===== src/rtl/uart_frame_pkg.sv =====
// Shared framing definitions for the UART TX/RX controllers:
// framing characters, parser states and size-code decoding.
package uart_frame_pkg;

    localparam logic [7:0] CH_SPACE = 8'h20;
    localparam logic [7:0] CH_CR    = 8'h0D;
    localparam logic [7:0] CH_LF    = 8'h0A;

    localparam logic [3:0] ST_IDLE = 4'b0001;
    localparam logic [3:0] ST_DATA = 4'b0010;
    localparam logic [3:0] ST_SEP  = 4'b0100;
    localparam logic [3:0] ST_LF   = 4'b1000;

    typedef enum logic [3:0] {
        S_IDLE = ST_IDLE,
        S_DATA = ST_DATA,
        S_SEP  = ST_SEP,
        S_LF   = ST_LF
    } rx_state_t;

    // Unknown size codes fall back to a single-byte square.
    function automatic logic [7:0] code_to_width(input logic [7:0] code);
        case (code)
            8'h20:   return 8'd32;
            8'h80:   return 8'd128;
            8'hFF:   return 8'd255;
            default: return 8'd1;
        endcase
    endfunction

    function automatic logic [15:0] code_to_total(input logic [7:0] code);
        case (code)
            8'h20:   return 16'd1024;
            8'h80:   return 16'd16384;
            8'hFF:   return 16'd65025;
            default: return 16'd1;
        endcase
    endfunction

endpackage


===== src/rtl/rx_idle_timer.sv =====
// Inter-byte idle timer; expired stays high while the count sits at the limit.
module rx_idle_timer #(
    parameter int TIMEOUT_CYCLES = 50_000_000
) (
    input  logic clk,
    input  logic reset,
    input  logic run,
    input  logic clear,
    output logic expired
);

    localparam logic [31:0] LIMIT = 32'(TIMEOUT_CYCLES);

    logic [31:0] count;

    // A zero limit leaves the count parked at 0, so expiry never fires.
    always_ff @(posedge clk or negedge reset) begin
        if (!reset) begin
            count <= 32'd0;
        end else if (clear) begin
            count <= 32'd0;
        end else if (run && count != LIMIT) begin
            count <= count + 32'd1;
        end
    end

    assign expired = (LIMIT != 32'd0) && (count == LIMIT);

endmodule


===== src/rtl/uart_rx_parser.sv =====
// Parses the space/CR/LF framed byte stream from the UART receiver into
// data strobes, byte/row counters, error counts and a square-complete flag.
module uart_rx_parser
    import uart_frame_pkg::*;
#(
    parameter int CLK_FREQ       = 100_000_000,
    parameter int TIMEOUT_CYCLES = CLK_FREQ / 2
) (
    input  logic        clk,
    input  logic        reset,
    input  logic        arm,
    input  logic [7:0]  num_of_bytes,
    input  logic        rx_valid,
    input  logic [7:0]  rx_data,
    input  logic        rx_frame_err,
    output logic [7:0]  data_out,
    output logic        data_valid,
    output logic        led,
    output logic [7:0]  total_row_count,
    output logic [15:0] byte_count,
    output logic [7:0]  err_count,
    output logic        timeout,
    output logic        finished
);

    rx_state_t   state;
    logic [7:0]  width;
    logic [15:0] total;
    logic [7:0]  row_count;
    logic        expired;

    function automatic logic [7:0] sat_inc(input logic [7:0] value);
        return (value == 8'hFF) ? value : value + 8'd1;
    endfunction

    rx_idle_timer #(
        .TIMEOUT_CYCLES(TIMEOUT_CYCLES)
    ) u_timer (
        .clk     (clk),
        .reset   (reset),
        .run     (state != S_IDLE),
        .clear   (rx_valid || state == S_IDLE),
        .expired (expired)
    );

    // Mismatched separators still advance the state so the parser stays
    // aligned to byte positions rather than waiting for a matching char.
    always_ff @(posedge clk or negedge reset) begin
        if (!reset) begin
            state           <= S_IDLE;
            width           <= 8'd0;
            total           <= 16'd0;
            row_count       <= 8'd0;
            data_out        <= 8'd0;
            data_valid      <= 1'b0;
            led             <= 1'b0;
            total_row_count <= 8'd0;
            byte_count      <= 16'd0;
            err_count       <= 8'd0;
            timeout         <= 1'b0;
            finished        <= 1'b0;
        end else begin
            data_valid <= 1'b0;
            if (state == S_IDLE) begin
                if (arm) begin
                    width           <= code_to_width(num_of_bytes);
                    total           <= code_to_total(num_of_bytes);
                    byte_count      <= 16'd0;
                    row_count       <= 8'd0;
                    total_row_count <= 8'd0;
                    err_count       <= 8'd0;
                    timeout         <= 1'b0;
                    finished        <= 1'b0;
                    led             <= 1'b0;
                    state           <= S_DATA;
                end
            end else if (rx_valid) begin
                if (rx_frame_err) begin
                    err_count <= sat_inc(err_count);
                end else begin
                    case (state)
                        S_DATA: begin
                            data_out   <= rx_data;
                            data_valid <= 1'b1;
                            byte_count <= byte_count + 16'd1;
                            row_count  <= row_count + 8'd1;
                            led        <= ~led;
                            state      <= S_SEP;
                        end
                        S_SEP: begin
                            if (row_count == width) begin
                                if (rx_data != CH_CR) err_count <= sat_inc(err_count);
                                state <= S_LF;
                            end else begin
                                if (rx_data != CH_SPACE) err_count <= sat_inc(err_count);
                                state <= S_DATA;
                            end
                        end
                        S_LF: begin
                            if (rx_data != CH_LF) err_count <= sat_inc(err_count);
                            row_count       <= 8'd0;
                            total_row_count <= total_row_count + 8'd1;
                            if (byte_count == total) begin
                                finished <= 1'b1;
                                state    <= S_IDLE;
                            end else begin
                                state <= S_DATA;
                            end
                        end
                        default: state <= S_IDLE;
                    endcase
                end
            end else if (expired) begin
                timeout <= 1'b1;
                state   <= S_IDLE;
            end
        end
    end

endmodule


===== config.mk =====
export PLATFORM = ihp-sg13g2
export DESIGN_NAME = uart_rx_parser
export DESIGN_NICKNAME = d
export VERILOG_FILES = /design/src/rtl/uart_frame_pkg.sv /design/src/rtl/rx_idle_timer.sv /design/src/rtl/uart_rx_parser.sv
export SDC_FILE = /design/constraint.sdc
export NUM_CORES = 1
export LEC_CHECK = 0
export BUFFER_PORTS_ARGS = -buffer_cell sg13g2_buf_2
export CORE_MARGIN = 35
export CORE_UTILIZATION = 58
export DETAILED_ROUTE_END_ITERATION = 10
export PLACE_DENSITY_LB_ADDON = 0.12
export SLEW_MARGIN = 25
export SYNTH_ARGS = -nofsm -noshare
export SYNTH_HDL_FRONTEND = slang
export SYNTH_SLANG_ARGS = --single-unit

===== constraint.sdc =====
create_clock -name clk -period 2.3 [get_ports clk]
set_clock_uncertainty 0.05 [all_clocks]
set_input_delay 0.115 -clock clk [delete_from_list [all_inputs] [get_ports clk]]
set_output_delay 0.115 -clock clk [all_outputs]
set_load 0.005 [all_outputs]

; ---- Word level (Yosys, flattened, before mapping)
; Cells that the tools add are included.
[classes]
add_sub_neg = 5
mul = 0
n_div = 0
n_lt_le_gt_ge = 0
eq_ne = 23
n_shift = 0
muxes = 52
bitwise = 3
reduce_logical = 20
[op_table]
columns = op, count
row1 = $mux 8, 16
row2 = $mux 16, 5
row3 = $mux 32, 2
row4 = $pmux 16 s3, 1
row5 = $add 32x1->32 const B, 1
row6 = $eq 32x26->1 const B, 1
row7 = $ne 32x26->1 const B, 1
row8 = $pmux 8 s2, 2
row9 = $add 8x1->8 const B, 3
row10 = $eq 8x8->1 const B, 3
row11 = $mux 4, 6
row12 = $pmux 8 s3, 1
row13 = $mux 1, 17
row14 = $add 16x1->16 const B, 1
row15 = $eq 16x16->1, 1
row16 = $ne 8x4->1 const B, 2
row17 = $reduce_and 4->1, 4
row18 = $pmux 4 s3, 1
row19 = $reduce_bool 2->1, 6
row20 = $ne 5x5->1 const B, 2
row21 = $eq 8x6->1 const B, 1
row22 = $eq 8x8->1, 1
row23 = $ne 8x6->1 const B, 1
row24 = $reduce_and 3->1, 2
row25 = 18 further kinds, 22
[word_totals]
reg_bits = 112
latch_bits = 0
ram_bits = 0
romBits = 0
in_bits = 21
n_memories = 0

; ---- Depth between registers and ports, before layout
; Gate-level depths: netlist of run 1.
[depth]
depth_word = 8
depth_mapped = 10
ltp_nobuf = 8

; ---- By module
; A second synthesis of run 1 with hierarchy kept.
[hier_totals]
cells_unflattened = 534
area_unflattened_um2 = 8984.6
[by_module_without_submodules]
columns = module, n_inst, cells_per_inst, area_each_um2, seq_area_each_um2
row1 = uart_rx_parser, 1, 362, 5990.8, 2939.3
row2 = rx_idle_timer, 1, 172, 2993.8, 1567.6

; ---- Least setup slack after synthesis of run 1
; No wires, ideal clock.
[synth_timing]
path_type = register to register
startpoint = register u_timer.count[0]
endpoint = register u_timer.count[27]
setup_ns = 0.122
arrival_ns = 1.451
slack_ns = 0.677
path_stages_with_launch = 11
path_buffers = 3
path_cell_list = dfrbpq_1 -> buf_8 -> and4_1 -> buf_8 -> nand4_1 -> nor4_2 -> and3_1 -> buf_2 -> nand3_1 -> xor2_1 -> nor2_1
[synth_via]
elab_chain_len = 3
elab_cells_between_ends = 6
classes_between = add/sub: 1 / eq/ne: 1 / mux: 2 / reduce/logical: 2
[synth_rtl]
columns = element, line
row1 = from (decl), rx_idle_timer.sv:14  ; logic [31:0] count;
row2 = from (signal assigned), rx_idle_timer.sv:23  ; count <= count + 32'd1;
row3 = $add 32x1->32 / $ne 32x26->1 (equally long branches), "rx_idle_timer.sv:23, rx_idle_timer.sv:22"
row4 = $mux 32 / $logic_and 1x1->1 (equally long branches), rx_idle_timer.sv:22  ; end else if (run && count != LIMIT) begin
row5 = $mux 32 / $reduce_bool 2->1 (equally long branches), --
; Parallel ways exist; a longest one is shown, timed or not. The select of a mux whose other input is x is not followed.
; A chain may end at the register's enable or synchronous reset.

; ---- Worst setup path after layout of run 1
[layout_timing]
startpoint = register u_timer.count[0]
endpoint = register u_timer.count[31]
; Same word-level chain as after synthesis.

==> results.md, run 1 <==
- Relative to the synthesized area, the layout overhead comes to 13.06%.
- The ratio of cells with drive above 1 in the final layout is 0.1479.
- The run finished, with violations left.
- The worst flop-to-flop path endpoint is u_timer.count[31].
- The commonest cells after synthesis are sg13g2_dfrbpq_1, sg13g2_nor2_1, sg13g2_nand2_1.
- The H-tree generated during clock tree synthesis spans 4 levels.
- The total Metal4 wirelength after detailed routing is between 400 and 500 um.
- The Yosys warning count is 1.
- The number of buffers created by CTS is 17.
- The synthesized netlist net count is 521.
- For the worst-skew pair, the clock arrives at the later sink with an insertion delay of 0.33 ns.
- The cell area power density is about 440 nW/um2.
- For this design, the sink count on the clock tree is 92.
- The number of stages on the worst setup path is 7.
- In this design, the stage delay of the slowest critical-path cell is 0.28 ns.
- The number of global-route vias before repair is 3785.
- The critical path data required time is 2.47 ns.
- The pin count of the biggest net entering global routing is 17.
- By area the synthesized netlist is led by sg13g2_dfrbpq_1, sg13g2_xor2_1, sg13g2_nor2_1, sg13g2_o21ai_1, sg13g2_nand2_1.
- The period utilization is 0.7766.
- The area fraction of the dominant cell type after synthesis is 0.5233.
- The post-synthesis compound-gate area fraction is 0.06803.
- The initial antenna violation count is 0.
- The number of DRC violations after detailed-routing iteration 0 is 261.
- The maximum fanout encountered on the critical timing path is 6.
- The number of placed I/O pins is 65.
- The worst hold path begins at num_of_bytes[0].
- The final-report hold violation count is 0.
- For this block, the via count after detailed routing is 3777.
- The path type of the worst setup path is reg2reg.
- The critical path goes through and4_1 > nand4_1 > nor4_2 > nand3_1 > nor4_2 > xnor2_1 > nor2_1.
- The number of distinct standard cells referenced by the synthesized netlist is 30.
- Setup violations remaining at the end of the flow were counted as 0.
- The post-synthesis share of cell area spent on and, or, nand and nor gates is 0.2467.
- The synthesized netlist cell count is 500.
- The antenna diode count is 0.
- After clock tree synthesis, the clock-pin slew on the worst setup and hold paths is 0.03 ns.
- Timing analysis after detailed placement gives a worst setup slack of 0.5485 ns.
- The most common cell in the synthesized netlist is sg13g2_dfrbpq_1.
- Counting cells, the worst reg-to-reg path comes to 7.
- Summed over all nets, wire length on Metal3 after detailed routing comes to approximately 6.3 mm.
- The dominant combinational cell family by area after synthesis is simple AND/OR/NAND/NOR gates.
- The first TritonRoute pass finished after 4 iterations.
- In the final design database the tool counted 614 nets.
- In this run the remaining antenna-violating nets after routing total 0.
- The cell type of the slowest stage on the worst timing path is sg13g2_nand4_1.
- The number of buffers inserted by port buffering is 64.
- STA classifies the critical path startpoint as a register.
- The congestion estimate from routability-driven global placement came to 0.4971.
- Across all hold checks on the routed design, the worst slack comes to 0.01589 ns.
- The final reports fail on fanout limit.
- For hold timing, the worst endpoint is width[6].
- The core area is 14230 um2.
- The transition time at the pin with the least slew margin is ~0.39 ns.
- The post-synthesis instance area is 8613 um2.
- The maximum clock frequency is ~560 MHz.
- The well tap count is 0.
- The setup slack after layout is 0.5138 ns.
- For this run, the total global-route usage over all layers was measured as 0.06056.
- The Metal2 routed wirelength after detailed routing is 9.588 mm.
- The tightest min-delay check is of the in2reg type.
- Of the total synthesized cell area, the portion taken by XOR and XNOR cells is 0.09606.
- The floorplan step set the die width to 191.9 um.
- The number of register bits inferred by synthesis is around 90.
- Counting instances, the worst hold path has a depth of 4.
- The tool flagged a number of max-cap violations equal to 0.
- By instance count, the cell type seen most on the critical path is sg13g2_nor4_2.
- TritonCTS built the clock tree.
- In the routed layout, each cell is associated on average with a via count of between 6 and 7.
- The number of buffers and inverters on the critical path is 0.
- The initialized floorplan defines 31 standard-cell rows.
- Setup repair after global routing left no endpoint under its margin.
- The total global routing overflow is 0.
- The first-pass GRT wire length is 25.74 mm.
- The finished cells cover 9738 um2.
- The remaining design rule violation count is 0.
- The headroom to the max-slew limit is 0.8458.
- Counting along the longest clock path gives a buffer depth of 2.
- The die outline area is around 37000 um2.
- After layout, the minimum clock period comes to about 1.8 ns.
- The routed design has around 16 mm of wire.
- The most area-hungry cell type in the Yosys netlist is sg13g2_dfrbpq_1.
- The worst ir drop on vdd is between 6 and 7 mV.
- After detailed routing, the average wire length per cell comes to 27.43 um.
- The data arrival at the endpoint of the critical path is 1.95 ns.
- STA classifies the critical path endpoint as a register.
- The primary flip-flop cell chosen by synthesis mapping is sg13g2_dfrbpq_1.
- The total negative slack for setup checks is 0 ns.
- The part of the Yosys area used for sequential elements is 0.5233.
- The leakage component of the power is 0.3365 uW.
- Detailed placement ended at an HPWL of between 10 and 15 mm.
- Measured against the total synthesized area, the mux share comes to 0.02739.
- The beginning of the worst register-to-register path is u_timer.count[0].
- The effective utilization at floorplan is 0.6053.
- The die boundary height is approximately 190 um.
- Across all register-to-register paths, the minimum setup slack is 0.51 ns.
- The dominant delay contributor by cell family on the critical path is simple AND/OR/NAND/NOR gates.
- The post-placement cell area is 9145 um2.
- The final number of max-transition violations is 0.
- The tree is rooted in a sg13g2_buf_4.
- The max-fanout violation count is 1.
- A synthesized cell averages 17.23 um2.
state kept, by name (all words and copies together) (netlist names), 3 cells and up:
signal / cells
err_count: 8
total_row_count: 8
u_timer.count: 32
data_out: 8
width: 3
state: 4
byte_count: 16
row_count: 8
logic make-up (layout without fill, tap and decap cells):
family                    after synthesis  count (layout)
DFF                                    92              92
and+or+nand+nor                       233             233
muxes                                  13              13
buffers and inverters                  43             138
xor gates and xnor gates               57              57
AOI/OAI and AO/OA                      62              62
metal layers:
layer   GRT usage  share of wire  vias up
Metal4          0          0.025        0
Metal2     0.1659           0.59     1746
Metal5          0              0        -
Metal1          -              -     1964
Metal3    0.08502           0.39       67
metrics by stage:
stage	total power, uW	std cells	util
global placement	3317	563	0.6426
CTS	4277	595	0.6843
detailed placement	3341	563	0.6426
floorplan	3046	500	-
global route	4432	595	0.6843
finish	4251	595	0.6843
worst min-delay path, delay by kind of cell:
kind                   cells  cell delay, ns
AOI/OAI and AO/OA          1            0.06
and+or+nand+nor            2            0.13
buffers and inverters      1            0.06
what timing repair did:
action                                 4_1_cts  5_1_grt
endpoints found under the hold margin       13        0
resized for setup                            0        0
hold buffers                                11        0
setup buffers                                0        0
report_power, final:
group	total, uW	internal (uW)	switching, uW
Combinational	729	311	418
Sequential	2590	2450	144
Clock	931	530	401
area by class of cell:
class	instances	area, um2
clock buffers	17	391.9
fillers	664	4492
clock inverters	4	21.77
multi-input cells	365	3774
inverters	13	70.76
repair buffers	104	972.5
flip-flops and latches	92	4507
layout by cell type, fill, tap and decap left out, drive strengths merged:
cell type and instances:
buf 110, dfrbpq 92, nor2 69, nand2 43, xor2 39, o21ai 35
nand3 30, a21oi 19, xnor2 18, inv 17, nor4 15, nand4 14
mux2 13, nor3 13, dlygate4sd3 11, nand2b 9, and4 8, and3 8
and2 5, or2 5, nor2b 5, a21o 5, nand3b 4, a22oi 3
or4 3, or3 2
how the worst max path moves through the flow:
stage	start	end	slack, ns
after floorplan	u_timer.count[0]	u_timer.count[27]	0.68
after global placement	u_timer.count[0]	u_timer.count[31]	0.59
after detailed placement	u_timer.count[0]	u_timer.count[24]	0.55
after CTS	u_timer.count[0]	u_timer.count[25]	0.53
after global routing	u_timer.count[0]	u_timer.count[25]	0.38
final	u_timer.count[0]	u_timer.count[31]	0.51
Note: power is estimated with default switching activity, not from simulation.
==> inputs of run 2 (changes only) <==
--- a/config.mk
+++ b/config.mk
@@ -7,7 +7,7 @@
 export LEC_CHECK = 0
 export BUFFER_PORTS_ARGS = -buffer_cell sg13g2_buf_2
 export CORE_MARGIN = 35
-export CORE_UTILIZATION = 58
+export CORE_UTILIZATION = 52
 export DETAILED_ROUTE_END_ITERATION = 10
 export PLACE_DENSITY_LB_ADDON = 0.12
 export SLEW_MARGIN = 25
==> constraint.sdc (replaced) <==
create_clock -name clk -period 1.5 [get_ports clk]
set_clock_uncertainty 0.05 [all_clocks]
set_input_delay 0.075 -clock clk [delete_from_list [all_inputs] [get_ports clk]]
set_output_delay 0.075 -clock clk [all_outputs]
set_load 0.005 [all_outputs]
==> run 2 against run 1 <==
Net effect: critical endpoint is now u_timer.count[23]; critical path type unchanged; sequential power increased by 51%; global-route usage down 0.19 points; largest power group unchanged; clock power grew 53%; the run still ends with fanout limit unresolved; sequential share of layout area is 2.1 points lower; sequential cell count unchanged; setup slack got worse by 0.44 ns.
==> results.md, run 2 (same netlist as run 1, synthesis figures left out) <==
- The number of DRC violations after detailed-routing iteration 0 came to 180 (-31%).
- The final reports fail on fanout limit.
- The number of optimization iterations in the first detailed-route pass came to 4 (unchanged).
- The die outline width is 198.7 um (+3.6%).
- The die boundary height is 198.7 um (+3.6%).
- The routed wirelength normalized by instance count was 26.77 um (-2.4%).
- The core area is 16050 um2 (+13%).
- The total vias in the final route is 3917 (+3.7%).
- The cell type of the slowest stage on the worst timing path is sg13g2_and3_2.
- The worst hold slack after final layout is 0.05152 ns (+0.03563 ns).
- The worst setup path is launched from a register.
- The row count was 33 (+6.5%).
- The final number of max-transition violations is 0 (unchanged).
- The transition time at the pin with the least slew margin is 0.2611 ns (-0.1256 ns).
- The number of setup violations in the final report is 0 (unchanged).
- The path type of the worst setup path is reg2reg.
- The library cells used most frequently in the layout, excluding fill and tap cells, are sg13g2_dfrbpq_1, sg13g2_buf_2, sg13g2_nor2_1.
- The beginning of the worst register-to-register path is u_timer.count[3].
- The global routing usage summed across all routing layers is 0.05869 (-0.001863).
- The effective utilization at floorplan came to 0.5367 (-0.06851).
- The total number of clock tree sinks came to 92 (unchanged).
- The remaining design rule violation count is 0 (unchanged).
- The number of H-tree levels was 4 (unchanged).
- The depth of the worst register-to-register path came to 9 (+2).
- The final-report hold violation count is 0 (unchanged).
- The critical path endpoint is u_timer.count[23].
- Ranked by flip-flop count, first place goes to u_timer.count.
- The period utilization came to 0.9493 (+0.1727).
- The path class of the tightest hold or removal check is in2reg.
- In this run the worst setup path begins at u_timer.count[3].
- The maximum clock frequency is 702.3 MHz (+25%).
- The placed cell count is 598 (+6.2%).
- The die outline area is 39480 um2 (+7.3%).
- The register-to-register setup slack is 0.08 ns (-0.44 ns).
- The remaining antenna violation count after routing was 0 (unchanged).
- The cell internal power dissipation came to 5148 uW (+57%).
- The pin count of the biggest net entering global routing was 17 (unchanged).
- The number of filler instances in the final layout is 804 (+21%).
- The layout-stage area growth over the synthesis result is 18.60%.
- The net switching power figure is 1501 uW (+56%).
- The clock latency reported for the late side of the worst-skew pair was 0.34 ns (about the same).
- The endpoint identified for the worst register-to-register timing path is u_timer.count[23].
- The clock-pin slew reported for the worst setup and hold paths after clock tree synthesis came to 0.04 ns (about the same).
- The length of routed Metal3 wiring was 7.406 mm (+17%).
- The leading cell type in the layout, fill and taps excluded is sg13g2_dfrbpq_1.
- The final RePlAce weighted congestion is 0.5307 (+6.8%).
- The data arrival at the endpoint of the critical path came to 1.59 ns (-0.36 ns).
- The post-detailed-placement half-perimeter wirelength is 13.21 mm (+3.5%).
- The critical path goes through and4_1 > nand4_1 > buf_2 > nor4_2 > and3_2 > buf_1 > nand2_2 > xor2_1 > nor2_1.
- The Metal2 routed wirelength after detailed routing is 9.342 mm (-2.6%).
- The footprint of the multi-input gates is 3847 um2 (+1.9%).
- The ratio of cells with drive above 1 in the final layout came to 0.1862 (+0.03833).
- The well tap count is 0 (unchanged).
- The post-route non-filler standard cell count was 639 (+7.4%).
- The total wirelength of the detailed-routed design came to 17.10 mm (+4.8%).
- The first-pass GRT wire length is 26.65 mm (+3.6%).
- STA classifies the critical path endpoint as a register.
- The share of total power in combinational logic is 0.196 (+0.024).
- The headroom to the max-slew limit is 0.8959 (+0.05008).
- The total Metal4 wirelength after detailed routing is 309 um (-23%).
- The maximum clock path buffer count is 2 (unchanged).
- The total global routing overflow is 0 (unchanged).
- The maximum fanout encountered on the critical timing path is 6 (unchanged).
- The total negative slack for setup checks is 0 ns (unchanged).
- The part of the power in the clock network was 0.214 (-0.005).
- TritonCTS built the clock tree.
- The final net count came to 658 (+7.2%).
- The max-fanout violation count is 1 (unchanged).
- The minimum clock period after layout is 1.424 ns (-0.3623 ns).
- The number of placed I/O pins is 65 (unchanged).
- The longest individual stage delay on the worst path is 0.23 ns (-0.05 ns).
- The leakage component of the power is 0.4220 uW (+25%).
- The area occupied by registers is 4511 um2 (about the same).
- The portion of total power attributed to sequential cells is 0.590 (-0.019).
- The net switching fraction of the power was 0.2257 (-0.0008893).
- The root buffer cell is sg13g2_buf_4.
- The critical path data required time is 1.67 ns (-0.80 ns).
- The worst ir drop on vdd is 6.638 mV (+1.8%).
- In the final layout, the registers with the most flip-flops are u_timer.count x32, byte_count x16.
- The antenna diode count is 0 (unchanged).
- The number of buffers inserted by port buffering is 64 (unchanged).
- The cell area power density is 650.9 nW/um2 (+49%).
- The flip-flop count of the largest register after layout is 32 (unchanged).
- The average vias per placed instance is 6.130 (-3.4%).
- The number of buffers created by CTS came to 17 (unchanged).
- The number of max-capacitance violations reported came to 0 (unchanged).
- Setup repair after global routing could not meet its margin everywhere.
- The number of global-route vias before repair was 4096 (+8.2%).
- The initial antenna violation count came to 0 (unchanged).
- The run finished, with violations left.
run 2: cell count changes in the layout (fill, tap and decap cells not counted), sizes merged:
cell	previous run	this run
dlygate4sd3	11	17
buf	110	148
run 2: repair_timing:
item	4_1_cts	5_1_grt
hold buffers	16	1
setup buffers	0	3
endpoints found under the setup margin	0	25
gates resized for setup	0	22
hold endpoints to repair	17	2
run 2: power by group through the flow:
stage	clock network [uW]	registers [uW]	logic, uW
2_1_floorplan	0	3910	761
3_3_place_gp	0	3940	1230
3_5_place_dp	0	3960	1240
4_1_cts	1460	3920	1270
5_1_grt	1540	3950	1470
6_report	1420	3920	1300
run 2: how the worst min path moves through the flow:
stage	startpoint	cells after the start	slack, ns	to
final	arm	4	0.05	total_row_count[7]
after global routing	arm	4	0.05	total_row_count[7]
after CTS	arm	4	0.02	err_count[3]
after detailed placement	data_out[3]	2	0.23	data_out[3]
after global placement	total_row_count[7]	1	0.22	total_row_count[7]
after floorplan	reset	0	0.12	byte_count[0]
run 2: layout make-up:
cell class                 instances  share of cell area
timing repair buffer             148              0.1345
clock inverter                     4            0.002131
multi-input combinational        365              0.3766
clock buffer                      17             0.03837
inverter                          13            0.006927
sequential                        92              0.4416
run 2: critical path, delay by kind of cell, from the launching register on:
| family | cells | cell delay [ns] |
|---|---|---|
| xor+xnor | 1 | 0.10 |
| buf+inv | 2 | 0.22 |
| flops | 1 | 0.20 |
| simple gates | 6 | 0.73 |
run 2: routing by layer:
metal   up-vias  share of wire  track usage
Metal1     2053              -            -
Metal2     1797           0.55       0.1494
Metal3       64           0.43      0.09146
Metal4        3          0.018            0
Metal5        -         0.0027            0
run 2: metrics by stage:
stage                       util  total power, uW  setup slack (ns)  instance area [um2]
final                     0.6366             6649           0.07606                10220
after detailed placement  0.5873             5191           0.01474                 9424
after global routing      0.6366             6965         -0.004392                10220
after floorplan                -             4671          -0.06607                 8638
after global placement    0.5873             5173           0.07204                 9424
after CTS                 0.6294             6642          0.004675                10100
==> inputs of run 3 (changes only) <==
--- a/config.mk
+++ b/config.mk
@@ -6,11 +6,11 @@
 export NUM_CORES = 1
 export LEC_CHECK = 0
 export BUFFER_PORTS_ARGS = -buffer_cell sg13g2_buf_2
-export CORE_MARGIN = 35
-export CORE_UTILIZATION = 52
+export CORE_UTILIZATION = 53
 export DETAILED_ROUTE_END_ITERATION = 10
 export PLACE_DENSITY_LB_ADDON = 0.12
 export SLEW_MARGIN = 25
 export SYNTH_ARGS = -nofsm -noshare
 export SYNTH_HDL_FRONTEND = slang
+export SYNTH_HIERARCHICAL = 1
 export SYNTH_SLANG_ARGS = --single-unit
==> run 3 against run 2 <==
Net effect: the run still ends with fanout limit unresolved; utilization grew 0.13 points; first-iteration DRC count is 21% higher; global-route usage increased by 2.8 points; via count up 9.8%; sequential share of layout area decreased by 1.7 points; cell count increased by 7.2%; setup slack hardly changed; maximum frequency is essentially flat; hold slack lost 0.031 ns; register-to-register slack barely moved; critical endpoint is now err_count[2]; largest power group unchanged.
==> results.md, run 3 <==
- The post-synthesis instance area is 8985 um2 (+4.3%).
- In the final layout, the registers with the most flip-flops are u_timer/count x32, byte_count x16.
- The critical path in this run is classified as in2reg.
- The number of placed I/O pins is 65 (unchanged).
- The flip-flop count of the largest register after layout is 32 (unchanged).
- The post-detailed-placement half-perimeter wirelength was 12.71 mm (-3.8%).
- The clock latency reported for the late side of the worst-skew pair is 0.34 ns (about the same).
- STA classifies the critical path endpoint as a register.
- The max-fanout violation count is 1 (unchanged).
- The total wirelength of the detailed-routed design is 17.00 mm (-0.62%).
- The number of buffers inserted by port buffering is 64 (unchanged).
- The tightest min-delay check is of the in2reg type.
- The headroom to the max-slew limit is 0.8730 (-0.02286).
- The synthesized netlist cell count came to 534 (+6.8%).
- The portion of total power attributed to sequential cells was 0.579 (-0.011).
- The cell internal power dissipation is 5321 uW (+3.4%).
- The Metal2 usage is 0.2338 (+0.08441).
- By count the netlist is led by sg13g2_dfrbpq_1, sg13g2_nor2_1, sg13g2_o21ai_1.
- The leakage component of the power is 0.4346 uW (+3.0%).
- The remaining design rule violation count is 0 (unchanged).
- The biggest area contributor in the post-synthesis netlist is sg13g2_dfrbpq_1.
- The mean instance size in the synthesized netlist is 16.83 um2 (-2.3%).
- Clock tree synthesis selected as its root buffer the cell sg13g2_buf_4.
- The placed cell count is 639 (+6.9%).
- The setup slack after layout was 0.07629 ns (+0.0002319 ns).
- The maximum fanout encountered on the critical timing path is 7 (+1).
- The die boundary height was 165.2 um (-17%).
- Leaving out fill and tap cells, the most frequent cell in the layout is sg13g2_dfrbpq_1.
- The row count was 34 (+3.0%).
- The die outline width is 165.2 um (-17%).
- The number of setup violations in the final report is 0 (unchanged).
- The pin count of the biggest net entering global routing is 17 (unchanged).
- The number of optimization iterations in the first detailed-route pass came to 4 (unchanged).
- The die outline area is 27290 um2 (-31%).
- The final number of max-transition violations is 0 (unchanged).
- The transition time at the pin with the least slew margin is 0.3184 ns (+0.05732 ns).
- The depth of the worst register-to-register path was 8 (-1).
- The number of DRC violations after detailed-routing iteration 0 is 218 (+21%).
- The register with the most flip-flops is u_timer/count.
- The minimum clock period after layout came to 1.424 ns (-0.0002319 ns).
- The worst setup path is launched from an input pin.
- The cell area power density is 661.5 nW/um2 (+1.6%).
- Ranked by total cell area, the synthesized netlist is headed by sg13g2_dfrbpq_1, sg13g2_nor2_1, sg13g2_o21ai_1, sg13g2_xor2_1, sg13g2_nand3_1.
- The worst hold path begins at rx_frame_err.
- The final-report hold violation count is 0 (unchanged).
- The final RePlAce weighted congestion came to 0.5394 (+1.6%).
- In this run the critical register-to-register path is launched from state[0].
- The number of global-route vias before repair is 4277 (+4.4%).
- The well tap count was 0 (unchanged).
- The remaining antenna violation count after routing came to 0 (unchanged).
- The part of the power in the clock network is 0.204 (-0.010).
- The number of cells traversed by the worst hold path is 4 (unchanged).
- The checks that failed: fanout limit.
- The global routing usage summed across all routing layers was 0.08663 (+0.02794).
- The worst flop-to-flop path endpoint is u_timer/count[18].
- The post-route non-filler standard cell count was 685 (+7.2%).
- The run finished, with violations left.
- The Yosys warning count is 4 (+3).
- TritonCTS built the clock tree.
- The maximum clock path buffer count came to 2 (unchanged).
- The first-pass GRT wire length is 27.17 mm (+1.9%).
- The clock-pin slew reported for the worst setup and hold paths after clock tree synthesis was 0.04 ns (about the same).
- The effective utilization at floorplan came to 0.5394 (+0.002685).
- The global routing Metal3 resource utilization is 0.1225 (+0.03105).
- Yosys instantiated no cell more often than sg13g2_dfrbpq_1.
- The net switching fraction of the power came to 0.2428 (+0.01714).
- The number of H-tree levels is 4 (unchanged).
- Setup repair after global routing could not meet its margin everywhere.
- The number of max-capacitance violations reported came to 0 (unchanged).
- The average vias per placed instance is 6.277 (+2.4%).
- The antenna diode count came to 0 (unchanged).
- The path with the worst hold slack has its endpoint at state[3].
- The primary flip-flop cell chosen by synthesis mapping is sg13g2_dfrbpq_1.
- The maximum clock frequency came to 702.4 MHz (about the same).
- The period utilization came to 0.9491 (about the same).
- The synthesized netlist net count is 555 (+6.5%).
- The data arrival at the endpoint of the critical path is 1.58 ns (about the same).
- The post-placement cell area was 9796 um2 (+3.9%).
- The share of total power in combinational logic is 0.217 (+0.021).
- The register-to-register setup slack was 0.09 ns (about the same).
- The number of buffers created by CTS came to 17 (unchanged).
- The worst ir drop on vdd is 8.246 mV (+24%).
- The final core utilization is 0.6379 (+0.001318).
- The final instance area is 10630 um2 (+4.0%).
- The total vias in the final route came to 4300 (+9.8%).
- The final net count was 704 (+7.0%).
- The number of register bits inferred by synthesis is 92 (unchanged).
- The routed wirelength normalized by instance count is 24.81 um (-7.3%).
- The layout-stage area growth over the synthesis result is 18.25%.
- The critical path data required time is 1.66 ns (about the same).
- The net switching power figure was 1707 uW (+14%).
- The total chip power came to 7028 uW (+5.7%).
- The total number of clock tree sinks is 92 (unchanged).
- The global routing stage identified its most utilized layer as Metal2.
- In the layout the commonest cells are sg13g2_dfrbpq_1, sg13g2_nor2_1, sg13g2_buf_2.
- The Metal4 usage is 0.003214 (+0.003214).
- The total global routing overflow is 0 (unchanged).
- The part of the Yosys area used for sequential elements is 0.5016 (-0.02165).
- The ratio of cells with drive above 1 in the final layout is 0.1708 (-0.01543).
- The core area came to 16660 um2 (+3.8%).
- The number of distinct standard cells referenced by the synthesized netlist came to 35 (+17%).
- The area fraction of the dominant cell type after synthesis is 0.5016 (-0.02165).
- The initial antenna violation count is 0 (unchanged).
- The pre-CTS setup slack came to 0.05405 ns (+0.03931 ns).
## run 3: changes by cell type in the layout (fill, tap and decap cells not counted), moves of 4 or more
cell,delta
sg13g2_or3_1,+4
sg13g2_nor2_1,+7
sg13g2_nand4_1,+5
sg13g2_a22oi_1,+6
sg13g2_nor2b_1,+7
sg13g2_o21ai_1,+14
sg13g2_nand2b_1,-4
sg13g2_nor3_1,+8
sg13g2_inv_1,+5
sg13g2_dlygate4sd3_1,+4
sg13g2_and2_1,+8
sg13g2_xor2_1,-12
sg13g2_nand3_1,+5
## run 3: power groups by stage
| stage | Sequential (uW) | Combinational, uW | Clock [uW] |
|---|---|---|---|
| final | 4070 | 1520 | 1440 |
| after global routing | 4110 | 1690 | 1550 |
| after floorplan | 4060 | 997 | 0 |
| after global placement | 4090 | 1450 | 0 |
| after detailed placement | 4100 | 1470 | 0 |
| after CTS | 4070 | 1510 | 1470 |
## run 3: repair_timing
action                                 4_1_cts  5_1_grt
setup buffers                                0        4
setup endpoints to repair                    0       34
gates resized for setup                      0       13
endpoints found under the hold margin       20        0
hold buffers                                21        0
## run 3: critical path, stage by stage
cell	delay, ns
sg13g2_dlygate4sd3_1	0.37
sg13g2_buf_2	0.09
sg13g2_nor3_1	0.21
sg13g2_nand4_1	0.28
sg13g2_nor2_1	0.11
sg13g2_mux2_2	0.17
sg13g2_buf_1	0.12
sg13g2_o21ai_1	0.08
sg13g2_a22oi_1	0.08
## run 3: how the worst max path moves through the flow
| stage | start | to | slack [ns] | cells past startpoint |
|---|---|---|---|---|
| 6_report | rx_data[4] | err_count[2] | 0.08 | 9 |
| 5_1_grt | state[3] | byte_count[5] | -0.02 | 8 |
| 3_3_place_gp | width[6] | err_count[3] | 0.07 | 6 |
| 4_1_cts | state[0] | u_timer/count[22] | 0.04 | 9 |
| 2_1_floorplan | state[3] | u_timer/count[30] | -0.01 | 9 |
| 3_5_place_dp | width[6] | err_count[6] | 0.05 | 7 |
## run 3: cell families after synthesis
group	share of synthesized area
xor gates and xnor gates	0.07270
and+or+nand+nor	0.2641
muxes	0.03231
AOI/OAI and AO/OA	0.08821
DFF	0.5016
buffers and inverters	0.04100
## run 3: cell type report
cell class / instances / area, um2
repair buffers: 149 / 1452
flip-flops and latches: 92 / 4511
fillers: 854 / 6031
clock inverters: 4 / 21.77
clock buffers: 17 / 391.9
multi-input cells: 403 / 4137
inverters: 20 / 112.5
## run 3: stage by stage
step	TNS, ns	hold WS, ns
floorplan	-0.01174	0.1220
global placement	0	0.2242
detailed placement	0	0.2334
CTS	0	0.001537
global route	-0.02777	0.02787
finish	0	0.02084
## run 3: layer usage
metal	share of wire	routed length [um]
Metal2	0.59	10060
Metal4	0.021	360
Metal3	0.39	6565
Metal5	0.00094	16
